$ cat config.mk
export PLATFORM = asap7
export DESIGN_NAME = core_ctrl
export DESIGN_NICKNAME = d
export VERILOG_FILES = /design/src/rtl/core_ctrl.sv
export SDC_FILE = /design/constraint.sdc
export NUM_CORES = 1
export LEC_CHECK = 0
export BUFFER_PORTS_ARGS = -buffer_cell BUFx2_ASAP7_75t_R
export CAP_MARGIN = 20
export CELL_PAD_IN_SITES_DETAIL_PLACEMENT = 0
export CELL_PAD_IN_SITES_GLOBAL_PLACEMENT = 1
export CORE_AREA = 1.2 1.2 14.1 14.3
export CORNER = BC
export CTS_CLUSTER_DIAMETER = 25
export DETAILED_ROUTE_END_ITERATION = 10
export DIE_AREA = 0 0 15.3 15.5
export PLACE_DENSITY = 0.66
export SKIP_LAST_GASP = 1
export SLEW_MARGIN = 30
export SYNTH_ARGS = -nofsm -noshare
export SYNTH_HDL_FRONTEND = slang
export SYNTH_SLANG_ARGS = --single-unit
$ cat constraint.sdc
# times in ps, capacitances in fF
create_clock -name clk -period 220 [get_ports clk]
set_input_delay 55 -clock clk [delete_from_list [all_inputs] [get_ports clk]]
set_output_delay 55 -clock clk [all_outputs]
set_load 10 [all_outputs]
$ cat src/rtl/core_ctrl.sv
// Instruction sequencer for the single-core NPU: Q/K load, kernel load, MAC execute,
// OFIFO drain to PSUM, and (with CORE_CTRL_SFP_EN defined) SFP accumulate/divide.
module core_ctrl #(
    parameter int col       = 8,
    parameter int bw        = 8,
    parameter int pr        = 8,
    parameter int len       = 8,
    parameter int DRAIN_CYC = 16,
    parameter int SFP_LAT   = 1
) (
    input  logic             clk,
    input  logic             reset,
    input  logic             start,
    input  logic [pr*bw-1:0] in_data,
    input  logic             in_valid,
    output logic             in_ready,
    output logic [19:0]      inst,
    output logic [pr*bw-1:0] mem_in,
    output logic             busy,
    output logic             done
);

    if (len < 1 || len > 16) begin : g_len_chk
        $error("core_ctrl: len must be in 1..16");
    end
    if (col < 1 || col > 16) begin : g_col_chk
        $error("core_ctrl: col must be in 1..16");
    end
    if (DRAIN_CYC < 1 || DRAIN_CYC > 32) begin : g_drain_chk
        $error("core_ctrl: DRAIN_CYC must be in 1..32");
    end
    if (SFP_LAT < 1 || SFP_LAT > 30) begin : g_lat_chk
        $error("core_ctrl: SFP_LAT must be in 1..30");
    end

    localparam logic [4:0] LEN5       = 5'(len);
    localparam logic [4:0] LEN_LAST   = 5'(len - 1);
    localparam logic [4:0] COL5       = 5'(col);
    localparam logic [4:0] COL_LAST   = 5'(col - 1);
    localparam logic [4:0] DRAIN_LAST = 5'(DRAIN_CYC - 1);
`ifdef CORE_CTRL_SFP_EN
    localparam logic [4:0] LAT_LAST   = 5'(SFP_LAT + 1);
`endif

    typedef enum logic [3:0] {
        IDLE,
        QLOAD,
        KLOAD,
        KTOARR,
        EXEC,
        DRAIN,
        PWRITE,
`ifdef CORE_CTRL_SFP_EN
        SFPACC,
        SFPDIV,
`endif
        DONE
    } state_t;

    state_t             state, state_next;
    logic [4:0]         cnt, cnt_next;
    logic [19:0]        inst_next;
    logic [pr*bw-1:0]   mem_next;
    logic               xfer;
`ifdef CORE_CTRL_SFP_EN
    logic [4:0]         row, row_next;
`endif

    assign in_ready = (state == QLOAD) || (state == KLOAD);
    assign busy     = (state != IDLE) && (state != DONE);
    assign done     = (state == DONE);
    assign xfer     = in_valid && in_ready;

    always_ff @(posedge clk) begin
        if (reset) begin
            state  <= IDLE;
            cnt    <= '0;
            inst   <= '0;
            mem_in <= '0;
`ifdef CORE_CTRL_SFP_EN
            row    <= '0;
`endif
        end else begin
            state  <= state_next;
            cnt    <= cnt_next;
            inst   <= inst_next;
            mem_in <= mem_next;
`ifdef CORE_CTRL_SFP_EN
            row    <= row_next;
`endif
        end
    end

    // inst/mem_in are computed here and registered, so each word appears one cycle after its state.
    always_comb begin
        state_next = state;
        cnt_next   = cnt;
        inst_next  = '0;
        mem_next   = '0;
`ifdef CORE_CTRL_SFP_EN
        row_next   = row;
`endif
        case (state)
            IDLE: begin
                if (start) begin
                    state_next = QLOAD;
                    cnt_next   = '0;
                end
            end
            QLOAD: begin
                if (xfer) begin
                    inst_next        = 20'h00010;
                    inst_next[15:12] = cnt[3:0];
                    mem_next         = in_data;
                    if (cnt == LEN_LAST) begin
                        state_next = KLOAD;
                        cnt_next   = '0;
                    end else begin
                        cnt_next = cnt + 5'd1;
                    end
                end
            end
            KLOAD: begin
                if (xfer) begin
                    inst_next        = 20'h00004;
                    inst_next[15:12] = cnt[3:0];
                    mem_next         = in_data;
                    if (cnt == COL_LAST) begin
                        state_next = KTOARR;
                        cnt_next   = '0;
                    end else begin
                        cnt_next = cnt + 5'd1;
                    end
                end
            end
            KTOARR: begin
                // The trailing select-only cycle covers the kmem read latency.
                if (cnt < COL5) begin
                    inst_next        = 20'h00048;
                    inst_next[15:12] = cnt[3:0];
                    cnt_next         = cnt + 5'd1;
                end else begin
                    inst_next  = 20'h00040;
                    state_next = EXEC;
                    cnt_next   = '0;
                end
            end
            EXEC: begin
                if (cnt < LEN5) begin
                    inst_next        = 20'h000A0;
                    inst_next[15:12] = cnt[3:0];
                    cnt_next         = cnt + 5'd1;
                end else begin
                    inst_next  = 20'h00080;
                    state_next = DRAIN;
                    cnt_next   = '0;
                end
            end
            DRAIN: begin
                if (cnt == DRAIN_LAST) begin
                    state_next = PWRITE;
                    cnt_next   = '0;
                end else begin
                    cnt_next = cnt + 5'd1;
                end
            end
            PWRITE: begin
                // OFIFO read in cycle i lands in PSUM row i-1 one cycle later.
                if (cnt < LEN5) begin
                    inst_next[16] = 1'b1;
                end
                if (cnt != 5'd0) begin
                    inst_next[0]    = 1'b1;
                    inst_next[11:8] = cnt[3:0] - 4'd1;
                end
                if (cnt == LEN5) begin
`ifdef CORE_CTRL_SFP_EN
                    state_next = SFPACC;
`else
                    state_next = DONE;
`endif
                    cnt_next = '0;
                end else begin
                    cnt_next = cnt + 5'd1;
                end
            end
`ifdef CORE_CTRL_SFP_EN
            SFPACC: begin
                if (cnt < LEN5) begin
                    inst_next[1]    = 1'b1;
                    inst_next[11:8] = cnt[3:0];
                end
                if (cnt != 5'd0) begin
                    inst_next[17] = 1'b1;
                end
                if (cnt == LEN5) begin
                    state_next = SFPDIV;
                    cnt_next   = '0;
                    row_next   = '0;
                end else begin
                    cnt_next = cnt + 5'd1;
                end
            end
            SFPDIV: begin
                // Rows run serially so the PSUM read and write-back never share a cycle.
                if (cnt == 5'd0) begin
                    inst_next[1]    = 1'b1;
                    inst_next[11:8] = row[3:0];
                end else if (cnt == 5'd1) begin
                    inst_next[18] = 1'b1;
                end else if (cnt == LAT_LAST) begin
                    inst_next[19]   = 1'b1;
                    inst_next[0]    = 1'b1;
                    inst_next[11:8] = row[3:0];
                end
                if (cnt == LAT_LAST) begin
                    cnt_next = '0;
                    if (row == LEN_LAST) begin
                        state_next = DONE;
                    end else begin
                        row_next = row + 5'd1;
                    end
                end else begin
                    cnt_next = cnt + 5'd1;
                end
            end
`endif
            DONE: begin
                state_next = IDLE;
                cnt_next   = '0;
            end
            default: begin
                state_next = IDLE;
                cnt_next   = '0;
            end
        endcase
    end

endmodule

==> results of run 1 <==
## how the worst max path moves through the flow
| stage | endpoint | slack (ps) | depth (start not counted) | start |
|---|---|---|---|---|
| 3_5_place_dp | state[2]$_SDFFE_PP0P_ | 7 | 6 | state[0]$_SDFFE_PP0P_ |
| 3_3_place_gp | state[2]$_SDFFE_PP0P_ | 8 | 6 | state[0]$_SDFFE_PP0P_ |
| 4_1_cts | busy | -2 | 5 | state[0]$_SDFFE_PP0P_ |
| 2_1_floorplan | state[1]$_SDFFE_PP0P_ | 2 | 7 | cnt[0]$_SDFFE_PP0P_ |
| 5_1_grt | busy | -6 | 5 | state[0]$_SDFFE_PP0P_ |
| 6_report | busy | -0.9 | 5 | state[0]$_SDFFE_PP0P_ |
## per-stage QoR
stage / cells / setup WS [ps] / power (W) / setup TNS [ps]
after global routing: 612 / -6.314 / 0.002023 / -17.52
after global placement: 588 / 7.781 / 0.001465 / 0
final: 612 / -0.9455 / 0.001964 / -0.9455
after detailed placement: 588 / 6.676 / 0.001467 / 0
after CTS: 610 / -1.682 / 0.001961 / -1.888
after floorplan: 346 / 2.135 / 0.001316 / 0
## worst reg2reg max path: cells and delay by family (launching register included)
family | cells | stage delay, ps
compound gates | 4 | 82
flops | 1 | 48
buf+inv | 2 | 37
simple gates | 2 | 46
## Yosys cell counts
| cell | count | share of area |
|---|---|---|
| XNOR2x2 | 2 | 0.0071 |
| AO32x1 | 1 | 0.0026 |
| INVx1 | 87 | 0.084 |
| AO21x1 | 2 | 0.0038 |
| OR2x2 | 2 | 0.0038 |
| BUFx2 | 17 | 0.027 |
| BUFx4 | 1 | 0.0022 |
| AOI21x1 | 3 | 0.0077 |
| AND2x2 | 72 | 0.14 |
| OR2x4 | 1 | 0.0026 |
| NAND2x1 | 3 | 0.0058 |
| TIELOx1 | 1 | 0.00096 |
| DFFHQNx1 | 88 | 0.56 |
| OAI21x1 | 4 | 0.010 |
| AO221x1 | 1 | 0.0032 |
| NOR3x1 | 1 | 0.0035 |
| AND3x1 | 12 | 0.023 |
| OR4x1 | 2 | 0.0045 |
| OA21x2 | 6 | 0.013 |
| OR4x2 | 1 | 0.0026 |
| NAND3x1 | 1 | 0.0035 |
| OA211x2 | 7 | 0.018 |
| XOR2x2 | 2 | 0.0071 |
| AND5x1 | 2 | 0.0051 |
| AND4x1 | 2 | 0.0045 |
| OR3x2 | 1 | 0.0022 |
| BUFx6f | 3 | 0.0096 |
| NOR2x1 | 12 | 0.023 |
| OR3x1 | 4 | 0.0077 |
| AOI211x1 | 2 | 0.0077 |
## what timing repair did
| action | in CTS | in global routing |
|---|---|---|
| setup endpoints to repair | 3 | 6 |
| gates cloned | 0 | 0 |
| setup buffers | 6 | 2 |
| resized for setup | 16 | 0 |
| pin swaps | 4 | 2 |
## registers in the layout, summed over array words and instances, names as in the netlist
signal / cells
mem_in: 64
inst: 16
cnt: 5
state: 3
## area by class of cell
class / count / area [µm²]
Inverter: 87 / 3.805
Sequential cell: 88 / 25.68
Tie cell: 4 / 0.1750
Clock inverter: 5 / 0.7436
Tap cell: 94 / 2.741
Fill cell: 795 / 100.2
Multi-Input combinational cell: 146 / 14.51
Timing Repair Buffer: 177 / 13.81
Clock buffer: 11 / 1.473
## routing by layer
metal	global-route usage	wire [µm]	share of wire	vias up
M1	-	-	-	1333
M2	0.1189	408	0.40	1500
M3	0.09066	403	0.39	228
M4	0.02927	142	0.14	73
M5	0.02438	67	0.066	0
M6	0	0	0	0
M7	0	0	0	-
## kinds of logic (layout without fill, tap and decap cells)
group / count (synthesis) / after routing / share of synthesized area
AO/OA/AOI/OAI: 26 / 26 / 0.06673
flip-flops: 88 / 88 / 0.5646
AND/OR/NAND/NOR: 116 / 116 / 0.2307
XOR/XNOR: 4 / 4 / 0.01412
buffers and inverters: 108 / 280 / 0.1229
other: 1 / 4 / 0.0009625
## power by group through the flow
stage                     registers [W]  logic, W  clock network (W)
after detailed placement       0.000769  0.000698                  0
final                          0.000741  0.000802           0.000421
after global routing           0.000744  0.000831           0.000448
after CTS                      0.000741  0.000790           0.000430
after floorplan                0.000762  0.000554                  0
after global placement         0.000768  0.000698                  0
==> summary.txt, run 1 <==
Status
  • Outcome: complete, but fails checks
  • Failing checks: negative setup slack

Power
  • Pwr/cell area: 31,220 mW/mm²
  • P_int: 0.001240 W
  • Clock group share of total power: 0.214
  • Peak supply drop: 5.363 mV
  • Combinational Power Share: 0.408
  • Static Leakage: 41.60 nW
  • Psw: around 0.00072 W
  • Sw frac: 0.3688
  • Reg power frac: 0.377

CTS
  • CTS max path bufs: 2
  • TritonCTS clock tree: built
  • H-tree levels: 3
  • Number of CTS-inserted buffers: 9
  • Clock Latency Late Sink: about 49 ps
  • Reg clk slew, reported paths: 21 ps
  • CTS Root Cell: BUFx4
  • Cts hold-fix bufs: 0
  • TritonCTS Sinks: just under 90

Synth
  • Count of cell types in the netlist: 30
  • Register area share after synthesis: 0.5646
  • Mapped Cells: 343
  • Yosys warns: 1
  • FF+latch count, synth: about 90
  • Syn Std Cell Area: 45.45 µm²
  • Mean Syn Cell Area: around 0.13 µm²

Critical path
  • CP Buf/Inv Count: 2
  • Slack of the worst reg-to-reg path: 3 ps
  • Crit start category: flip-flop
  • Peak per-stage delay on the critical path: 50 ps
  • Worst flop-to-flop path startpoint: state[1]$_SDFFE_PP0P_
  • CP required: 165 ps
  • CP Max Fanout: 4
  • Crit Path Class: flip-flop to output port
  • Critical-path top delay cell: DFFHQNx2
  • CP top delay family: flip-flops
  • Worst setup EP type: output port
  • CP Data Arrival Time: 166 ps
  • Cell Chain, Critical Path: BUFx6f > NOR2x2 > AND2x4 > NOR2x2 > BUFx6f
  • FF-to-FF path depth: 8
  • Critical R2R Capture: state[2]$_SDFFE_PP0P_

Finish
  • Final net count: a little under 600
  • ANT cells: 0
  • Fin util: 0.3858
  • Commonest non-fill, non-tap cells in the layout: BUFx2 (147), INVx1 (87), DFFHQNx1 (87)
  • Share of layout cells above drive strength 1: 0.5618
  • Design area: 62.93 µm²
  • Most common cell after layout, fill and taps aside: BUFx2
  • Area growth syn-to-layout: 38.47%

Floorplanning
  • Ports: 155
  • Die X: 15.30 µm
  • Die ar.: 237.2 µm²
  • Die H: 15.50 µm
  • Starting Density: 0.2787
  • Placement row count: 47
  • Core box area: 163.1 µm²

Route
  • Pre-antenna DRT Iters: 2
  • Post-route ant nets: 0
  • DR vias: 3,134
  • Routed len/inst: 1.668 µm
  • DRC: 0
  • DR iter-0 viols: 70
  • Via density: a little over 5
  • Final WL: just over 1000 µm

Worst hold path
  • HP Start: reset
  • Hold depth: 2
  • WHS Endpoint: cnt[1]$_SDFFE_PP0P_
  • HP Class: primary input to flip-flop

Timing
  • Fin. Hold Viols: 0
  • Period minus WS final: 220.9 ps
  • Tcrit/Tclk final: 1.004
  • Final hold slack: 15.11 ps
  • Fin worst setup slack: -0.9455 ps
  • Final setup fails: 1
  • Slew Viols, Final: 0
  • Least-Margin Pin Slew: between 30 and 40 ps
  • Max_slew headroom: 0.8820
  • Clock Skews: between 3 and 4 ps
  • F_max: ~4500 MHz
  • RSZ-0062 raised after global routing: true

Run
  • Max-Cap Viols: 0

Placement
  • Total placed instance area: approximately 59 µm²
  • RD Place Congestion: 0.5347
  • Placed wire-length estimate: 839.2 µm
  • Port buffer count: 150

Global routing
  • First-pass GRT wire length: between 1500 and 2000 µm
  • Grt ovf: 0
  • Tot GR Track Use: 0.05308
  • Largest net degree at the start of global routing: 33
  • Vias in the first global route: 3,099
Power figures use the tool's default switching activity.
==> inputs of run 2 (changes only) <==
--- a/config.mk
+++ b/config.mk
@@ -9,11 +9,11 @@
 export CAP_MARGIN = 20
 export CELL_PAD_IN_SITES_DETAIL_PLACEMENT = 0
 export CELL_PAD_IN_SITES_GLOBAL_PLACEMENT = 1
-export CORE_AREA = 1.2 1.2 14.1 14.3
+export CORE_AREA = 3 3 15.9 16.1
 export CORNER = BC
 export CTS_CLUSTER_DIAMETER = 25
 export DETAILED_ROUTE_END_ITERATION = 10
-export DIE_AREA = 0 0 15.3 15.5
+export DIE_AREA = 0 0 18.9 19.1
 export PLACE_DENSITY = 0.66
 export SKIP_LAST_GASP = 1
 export SLEW_MARGIN = 30
==> run 2 against run 1 <==
The flow still finishes with violations (negative setup slack). Cell area shrank 0.53%. Sequential power is essentially flat. Die area grew 52%.
==> summary.txt, run 2 (synthesis gave the netlist of run 1 again) <==
Status
  • Outcome: complete, but fails checks (unchanged)
  • Failing checks: negative setup slack (unchanged)

Critical path
  • Worst setup EP type: output port (unchanged)
  • Crit start category: flip-flop (unchanged)
  • CP required: 165 ps (about the same)
  • Peak per-stage delay on the critical path: 53 ps (was 50 ps)
  • CP top delay family: flip-flops (unchanged)
  • CP Data Arrival Time: 171 ps (was 166 ps)
  • CP Max Fanout: 4 (unchanged)
  • Cell Chain, Critical Path: BUFx6f > NOR2x2 > AND2x4 > NOR2x2 > BUFx6f (unchanged)
  • CP Buf/Inv Count: 2 (unchanged)
  • Crit Path Class: flip-flop to output port (unchanged)
  • Critical-path top delay cell: DFFHQNx2 (unchanged)

Finish
  • Max reg flops: 64 (unchanged)
  • Final net count: 578 (was 581)
  • Share of layout cells above drive strength 1: 0.5612 (was 0.5618)
  • Largest Register: mem_in (unchanged)
  • Most common cell after layout, fill and taps aside: BUFx2 (unchanged)
  • Fin util: 0.3838 (was 0.3858)
  • ANT cells: 0 (unchanged)
  • Multi-input logic area: 14.41 µm² (was 14.51 µm²)
  • Area growth syn-to-layout: 37.73% (was 38.47%)
  • Layout fillers: 786 (was 795)
  • Commonest non-fill, non-tap cells in the layout: BUFx2 (147), DFFHQNx1 (87), INVx1 (86) (was BUFx2 (147), INVx1 (87), DFFHQNx1 (87))
  • Largest regs: mem_in: 64 flops, inst: 16 flops, cnt: 5 flops (unchanged)
  • Flip-flop and latch area: 25.68 µm² (unchanged)

Route
  • Final WL: 1288 µm (was 1021 µm)
  • DR iter-0 viols: 44 (was 70)
  • Post-route ant nets: 0 (unchanged)
  • Pre-antenna DRT Iters: 2 (unchanged)
  • DRC: 0 (unchanged)
  • Routed len/inst: 2.115 µm (was 1.668 µm)
  • DR vias: 3,143 (was 3,134)
  • Via density: 5.161 (was 5.121)

Timing
  • Period minus WS final: 226.1 ps (was 220.9 ps)
  • Max_slew headroom: 0.8298 (was 0.8820)
  • Fin worst setup slack: -6.133 ps (was -0.9455 ps)
  • Final setup fails: 3 (was 1)
  • Least-Margin Pin Slew: 54.47 ps (was 37.77 ps)
  • RSZ-0062 raised after global routing: true (unchanged)
  • Slew Viols, Final: 0 (unchanged)
  • F_max: 4422 MHz (was 4526 MHz)
  • Tcrit/Tclk final: 1.028 (was 1.004)
  • Setup TNS: -13.39 ps (was -0.9455 ps)
  • Clock Skews: 3.063 ps (was 3.070 ps)
  • Fin. Hold Viols: 0 (unchanged)

Power
  • Sw frac: 0.3576 (was 0.3688)
  • Peak supply drop: 5.336 mV (was 5.363 mV)
  • Static Leakage: 41.39 nW (was 41.60 nW)
  • Final Power: 0.001997 W (was 0.001964 W)
  • Psw: 0.0007141 W (was 0.0007244 W)
  • Combinational Power Share: 0.397 (was 0.408)
  • Pwr/cell area: 31,900 mW/mm² (was 31,220 mW/mm²)
  • P_int: 0.001283 W (was 0.001240 W)
  • Clock group share of total power: 0.231 (was 0.214)
  • Reg power frac: 0.372 (was 0.377)

CTS
  • H-tree levels: 3 (unchanged)
  • Clock Latency Late Sink: 49 ps (about the same)
  • CTS max path bufs: 2 (unchanged)
  • Number of CTS-inserted buffers: 9 (unchanged)
  • Reg clk slew, reported paths: 21 ps (about the same)
  • CTS Root Cell: BUFx4 (unchanged)
  • TritonCTS clock tree: built (unchanged)
  • TritonCTS Sinks: 88 (unchanged)

Floorplanning
  • Die H: 19.10 µm (was 15.50 µm)
  • Die X: 18.90 µm (was 15.30 µm)
  • Ports: 155 (unchanged)
  • Core box area: 163.1 µm² (unchanged)
  • Die ar.: 361.0 µm² (was 237.2 µm²)
  • Placement row count: 47 (unchanged)
  • Starting Density: 0.2787 (unchanged)

Placement
  • Port buffer count: 150 (unchanged)
  • Placed wire-length estimate: 1096 µm (was 839.2 µm)
  • RD Place Congestion: 0.5131 (was 0.5347)

Worst hold path
  • HP Class: primary input to flip-flop (unchanged)

Global routing
  • First-pass GRT wire length: 1847 µm (was 1579 µm)
  • Tot GR Track Use: 0.04295 (was 0.05308)
  • Vias in the first global route: 2,988 (was 3,099)
  • Grt ovf: 0 (unchanged)
  • Largest net degree at the start of global routing: 45 (was 33)

Run
  • Max-Cap Viols: 0 (unchanged)
[run 2: timing repair]
item / 4_1_cts / 5_1_grt
cloned: 0 / 0
gates resized for setup: 16 / 3
setup endpoints to repair: 3 / 4
pin swaps: 2 / 2
setup buffers: 7 / 2
hold buffers: 0 / 0
[run 2: cell type report]
| type | instances | area share |
|---|---|---|
| Multi-Input combinational cell | 146 | 0.2301 |
| Clock buffer | 13 | 0.03098 |
| Inverter | 87 | 0.06103 |
| Timing Repair Buffer | 174 | 0.2159 |
| Tap cell | 94 | 0.04379 |
| Tie cell | 4 | 0.002795 |
| Sequential cell | 88 | 0.4102 |
| Clock inverter | 3 | 0.005125 |
[run 2: power by group through the flow]
stage	registers [W]	clock network [W]	logic, W
floorplan	0.000762	0	0.000554
global placement	0.000766	0	0.000691
detailed placement	0.000767	0	0.000691
CTS	0.000743	0.000473	0.000773
global route	0.000745	0.000490	0.000823
finish	0.000742	0.000462	0.000792
[run 2: worst register-to-register path: cells and delay by family, from the launching register on]
kind | cells | stage delay, ps
compound gates | 4 | 84
buf+inv | 2 | 33
flops | 1 | 53
simple gates | 1 | 40
[run 2: metal layers]
metal / vias to the layer above / routed length, µm / GRT usage
M7: - / 0 / 0
M6: 0 / 0 / 0
M5: 0 / 144 / 0.03208
M4: 77 / 219 / 0.03793
M3: 231 / 453 / 0.06476
M2: 1508 / 470 / 0.08154
M1: 1327 / - / -
[run 2: per-stage QoR]
step / cell area [µm²] / hold WS (ps) / std cells / setup WS, ps
after global routing: 62.59 / 12.46 / 609 / -13.25
after detailed placement: 58.84 / 56.68 / 584 / 7.300
after floorplan: 45.58 / 47.43 / 346 / 2.135
after global placement: 58.84 / 56.21 / 584 / 10.79
after CTS: 62.26 / 14.07 / 607 / -8.264
final: 62.59 / 15.78 / 609 / -6.133
[run 2: path summary, 6_finish.rpt]
| path | startpoint | end | slack (ps) | depth (start not counted) |
|---|---|---|---|---|
| setup / recovery | state[0]$_SDFFE_PP0P_ | busy | -6 | 5 |
| hold / removal | reset | cnt[1]$_SDFFE_PP0P_ | 16 | 2 |
| setup reg to reg | state[0]$_SDFFE_PP0P_ | state[1]$_SDFFE_PP0P_ | 4 | 7 |
| hold reg to reg | cnt[4]$_SDFFE_PP0P_ | inst[3]$_SDFF_PP0_ | 55 | 2 |
==> inputs of run 3 (changes only) <==
--- a/config.mk
+++ b/config.mk
@@ -15,6 +15,7 @@
 export DETAILED_ROUTE_END_ITERATION = 10
 export DIE_AREA = 0 0 18.9 19.1
 export PLACE_DENSITY = 0.66
+export REMOVE_ABC_BUFFERS = 1
 export SKIP_LAST_GASP = 1
 export SLEW_MARGIN = 30
 export SYNTH_ARGS = -nofsm -noshare
==> run 3 against run 2 <==
The run now ends clean. Die area did not move. Via count shrank 2.4%. Sequential share of layout area up 0.25 points. Critical path depth fell by 1. Largest power group unchanged. Critical path type unchanged. Cell area is 0.61% lower. Clock skew is essentially flat. Fmax grew 3.1%.
==> summary.txt, run 3 (synthesis gave the netlist of run 1 again) <==
Critical path
  • CP Data Arrival Time: 164 ps (was 171 ps)
  • Critical R2R Capture: state[1]$_SDFFE_PP0P_ (unchanged)
  • CP required: 165 ps (about the same)
  • CP Max Fanout: 6 (was 4)
  • Crit Path Class: flip-flop to output port (unchanged)
  • Crit start category: flip-flop (unchanged)
  • FF-to-FF path depth: 7 (unchanged)
  • Slack of the worst reg-to-reg path: 10 ps (was 4 ps)
  • CP startpoint: state[1]$_SDFFE_PP0P_ (was state[0]$_SDFFE_PP0P_)
  • Worst flop-to-flop path startpoint: state[0]$_SDFFE_PP0P_ (unchanged)
  • Worst setup EP type: output port (unchanged)

Global routing
  • Tot GR Track Use: 0.04269 (was 0.04295)
  • Largest net degree at the start of global routing: 35 (was 45)
  • First-pass GRT wire length: 1835 µm (was 1847 µm)
  • Grt ovf: 0 (unchanged)
  • Vias in the first global route: 3,003 (was 2,988)

Worst hold path
  • Hold depth: 2 (unchanged)
  • HP Class: primary input to flip-flop (unchanged)
  • HP Start: reset (unchanged)
  • WHS Endpoint: cnt[3]$_SDFFE_PP0P_ (was cnt[1]$_SDFFE_PP0P_)

Finish
  • Share of layout cells above drive strength 1: 0.5519 (was 0.5612)
  • Final net count: 576 (was 578)
  • Max reg flops: 64 (unchanged)
  • Commonest non-fill, non-tap cells in the layout: BUFx2 (148), DFFHQNx1 (87), INVx1 (86) (was BUFx2 (147), DFFHQNx1 (87), INVx1 (86))
  • Area growth syn-to-layout: 36.89% (was 37.73%)
  • Design area: 62.21 µm² (was 62.59 µm²)
  • Most common cell after layout, fill and taps aside: BUFx2 (unchanged)
  • Largest Register: mem_in (unchanged)
  • Fin util: 0.3815 (was 0.3838)
  • Largest regs: mem_in: 64 flops, inst: 16 flops, cnt: 5 flops (unchanged)
  • ANT cells: 0 (unchanged)

Route
  • Routed len/inst: 2.102 µm (was 2.115 µm)
  • DR iter-0 viols: 39 (was 44)
  • Via density: 5.068 (was 5.161)
  • DR vias: 3,066 (was 3,143)
  • DRC: 0 (unchanged)
  • Pre-antenna DRT Iters: 2 (unchanged)
  • Final WL: 1272 µm (was 1288 µm)
  • Post-route ant nets: 0 (unchanged)

Timing
  • Least-Margin Pin Slew: 39.81 ps (was 54.47 ps)
  • Final hold slack: 17.77 ps (was 15.78 ps)
  • Max_slew headroom: 0.8756 (was 0.8298)
  • Period minus WS final: 219.4 ps (was 226.1 ps)
  • Slew Viols, Final: 0 (unchanged)
  • Final setup fails: 0 (was 3)
  • Setup TNS: 0 ps (was -13.39 ps)
  • Clock Skews: 3.014 ps (was 3.063 ps)
  • RSZ-0062 raised after global routing: true (unchanged)
  • Fin. Hold Viols: 0 (unchanged)
  • F_max: 4558 MHz (was 4422 MHz)
  • Tcrit/Tclk final: 0.9973 (was 1.028)

Placement
  • RD Place Congestion: 0.5280 (was 0.5131)
  • Total placed instance area: 58.87 µm² (was 58.84 µm²)
  • Port buffer count: 150 (unchanged)
  • Placed wire-length estimate: 1099 µm (was 1096 µm)

CTS
  • TritonCTS clock tree: built (unchanged)
  • CTS Root Cell: BUFx4 (unchanged)
  • H-tree levels: 3 (unchanged)
  • TritonCTS Sinks: 88 (unchanged)
  • CTS max path bufs: 2 (unchanged)
  • Number of CTS-inserted buffers: 9 (unchanged)
  • Clock Latency Late Sink: 48 ps (was 49 ps)
  • Reg clk slew, reported paths: 19 ps (was 21 ps)

Floorplanning
  • Ports: 155 (unchanged)
  • Placement row count: 47 (unchanged)
  • Die H: 19.10 µm (unchanged)
  • Die X: 18.90 µm (unchanged)
  • Core box area: 163.1 µm² (unchanged)
  • Starting Density: 0.2787 (unchanged)
  • Die ar.: 361.0 µm² (unchanged)

Run
  • Max-Cap Viols: 0 (unchanged)

Power
  • Clock group share of total power: 0.235 (was 0.231)
  • Psw: 0.0006776 W (was 0.0007141 W)
  • Combinational Power Share: 0.386 (was 0.397)
  • Sw frac: 0.3462 (was 0.3576)
  • Pwr/cell area: 31,460 mW/mm² (was 31,900 mW/mm²)
  • Reg power frac: 0.379 (was 0.372)
  • P_int: 0.001280 W (was 0.001283 W)
  • Static Leakage: 41.35 nW (was 41.39 nW)
  • Peak supply drop: 5.072 mV (was 5.336 mV)

Status
  • Outcome: completed (was complete, but fails checks)
## run 3: how the worst max path moves through the flow
stage,depth (start not counted),endpoint,slack [ps]
after floorplan,4,inst[15]$_SDFF_PP0_,-87
after global placement,6,state[1]$_SDFFE_PP0P_,9
after detailed placement,6,state[1]$_SDFFE_PP0P_,6
after CTS,3,in_ready,-2
after global routing,4,in_ready,-6
final,4,in_ready,0.6
## run 3: power groups by stage
stage | Clock (W) | Combinational (W) | Sequential, W
2_1_floorplan | 0 | 0.000508 | 0.000789
4_1_cts | 0.000470 | 0.000752 | 0.000743
3_3_place_gp | 0 | 0.000686 | 0.000767
6_report | 0.000461 | 0.000755 | 0.000742
5_1_grt | 0.000486 | 0.000784 | 0.000743
3_5_place_dp | 0 | 0.000685 | 0.000768
## run 3: through the flow
step / setup WS, ps / std cells / power, W
finish: 0.5975 / 605 / 0.001957
global route: -5.564 / 605 / 0.002013
CTS: -1.921 / 603 / 0.001964
detailed placement: 6.423 / 583 / 0.001453
global placement: 9.382 / 583 / 0.001453
floorplan: -87.48 / 325 / 0.001297
## run 3: critical path: stages (launching register included)
cell and delay (ps):
DFFHQNx1 40, BUFx6f 16, XOR2x2 26, AND2x4 17, BUFx12f 15
## run 3: cell type report
type | instances | area [µm²]
fillers | 814 | 100.9
clock buffers | 14 | 2.216
multi-input cells | 146 | 14.22
inverters | 87 | 3.820
repair buffers | 172 | 13.37
tie cells | 4 | 0.1750
well taps | 94 | 2.741
flip-flops and latches | 88 | 25.68
## run 3: routing by layer
metal  share of wire  GRT usage  up-vias  wire length (µm)
M7                 0          0        -                 0
M6                 0          0        0                 0
M5              0.12    0.03264        0               150
M4              0.15    0.03410       75               194
M3              0.34    0.06320      201               430
M2              0.39    0.08487     1469               496
M1                 -          -     1321                 -
## run 3: timing repair
| item | CTS | global route |
|---|---|---|
| setup buffers | 6 | 2 |
| pin swaps | 2 | 0 |
| resized for setup | 12 | 1 |
| setup endpoints to repair | 3 | 3 |
| hold endpoints to repair | 0 | 0 |
| hold buffers | 0 | 0 |
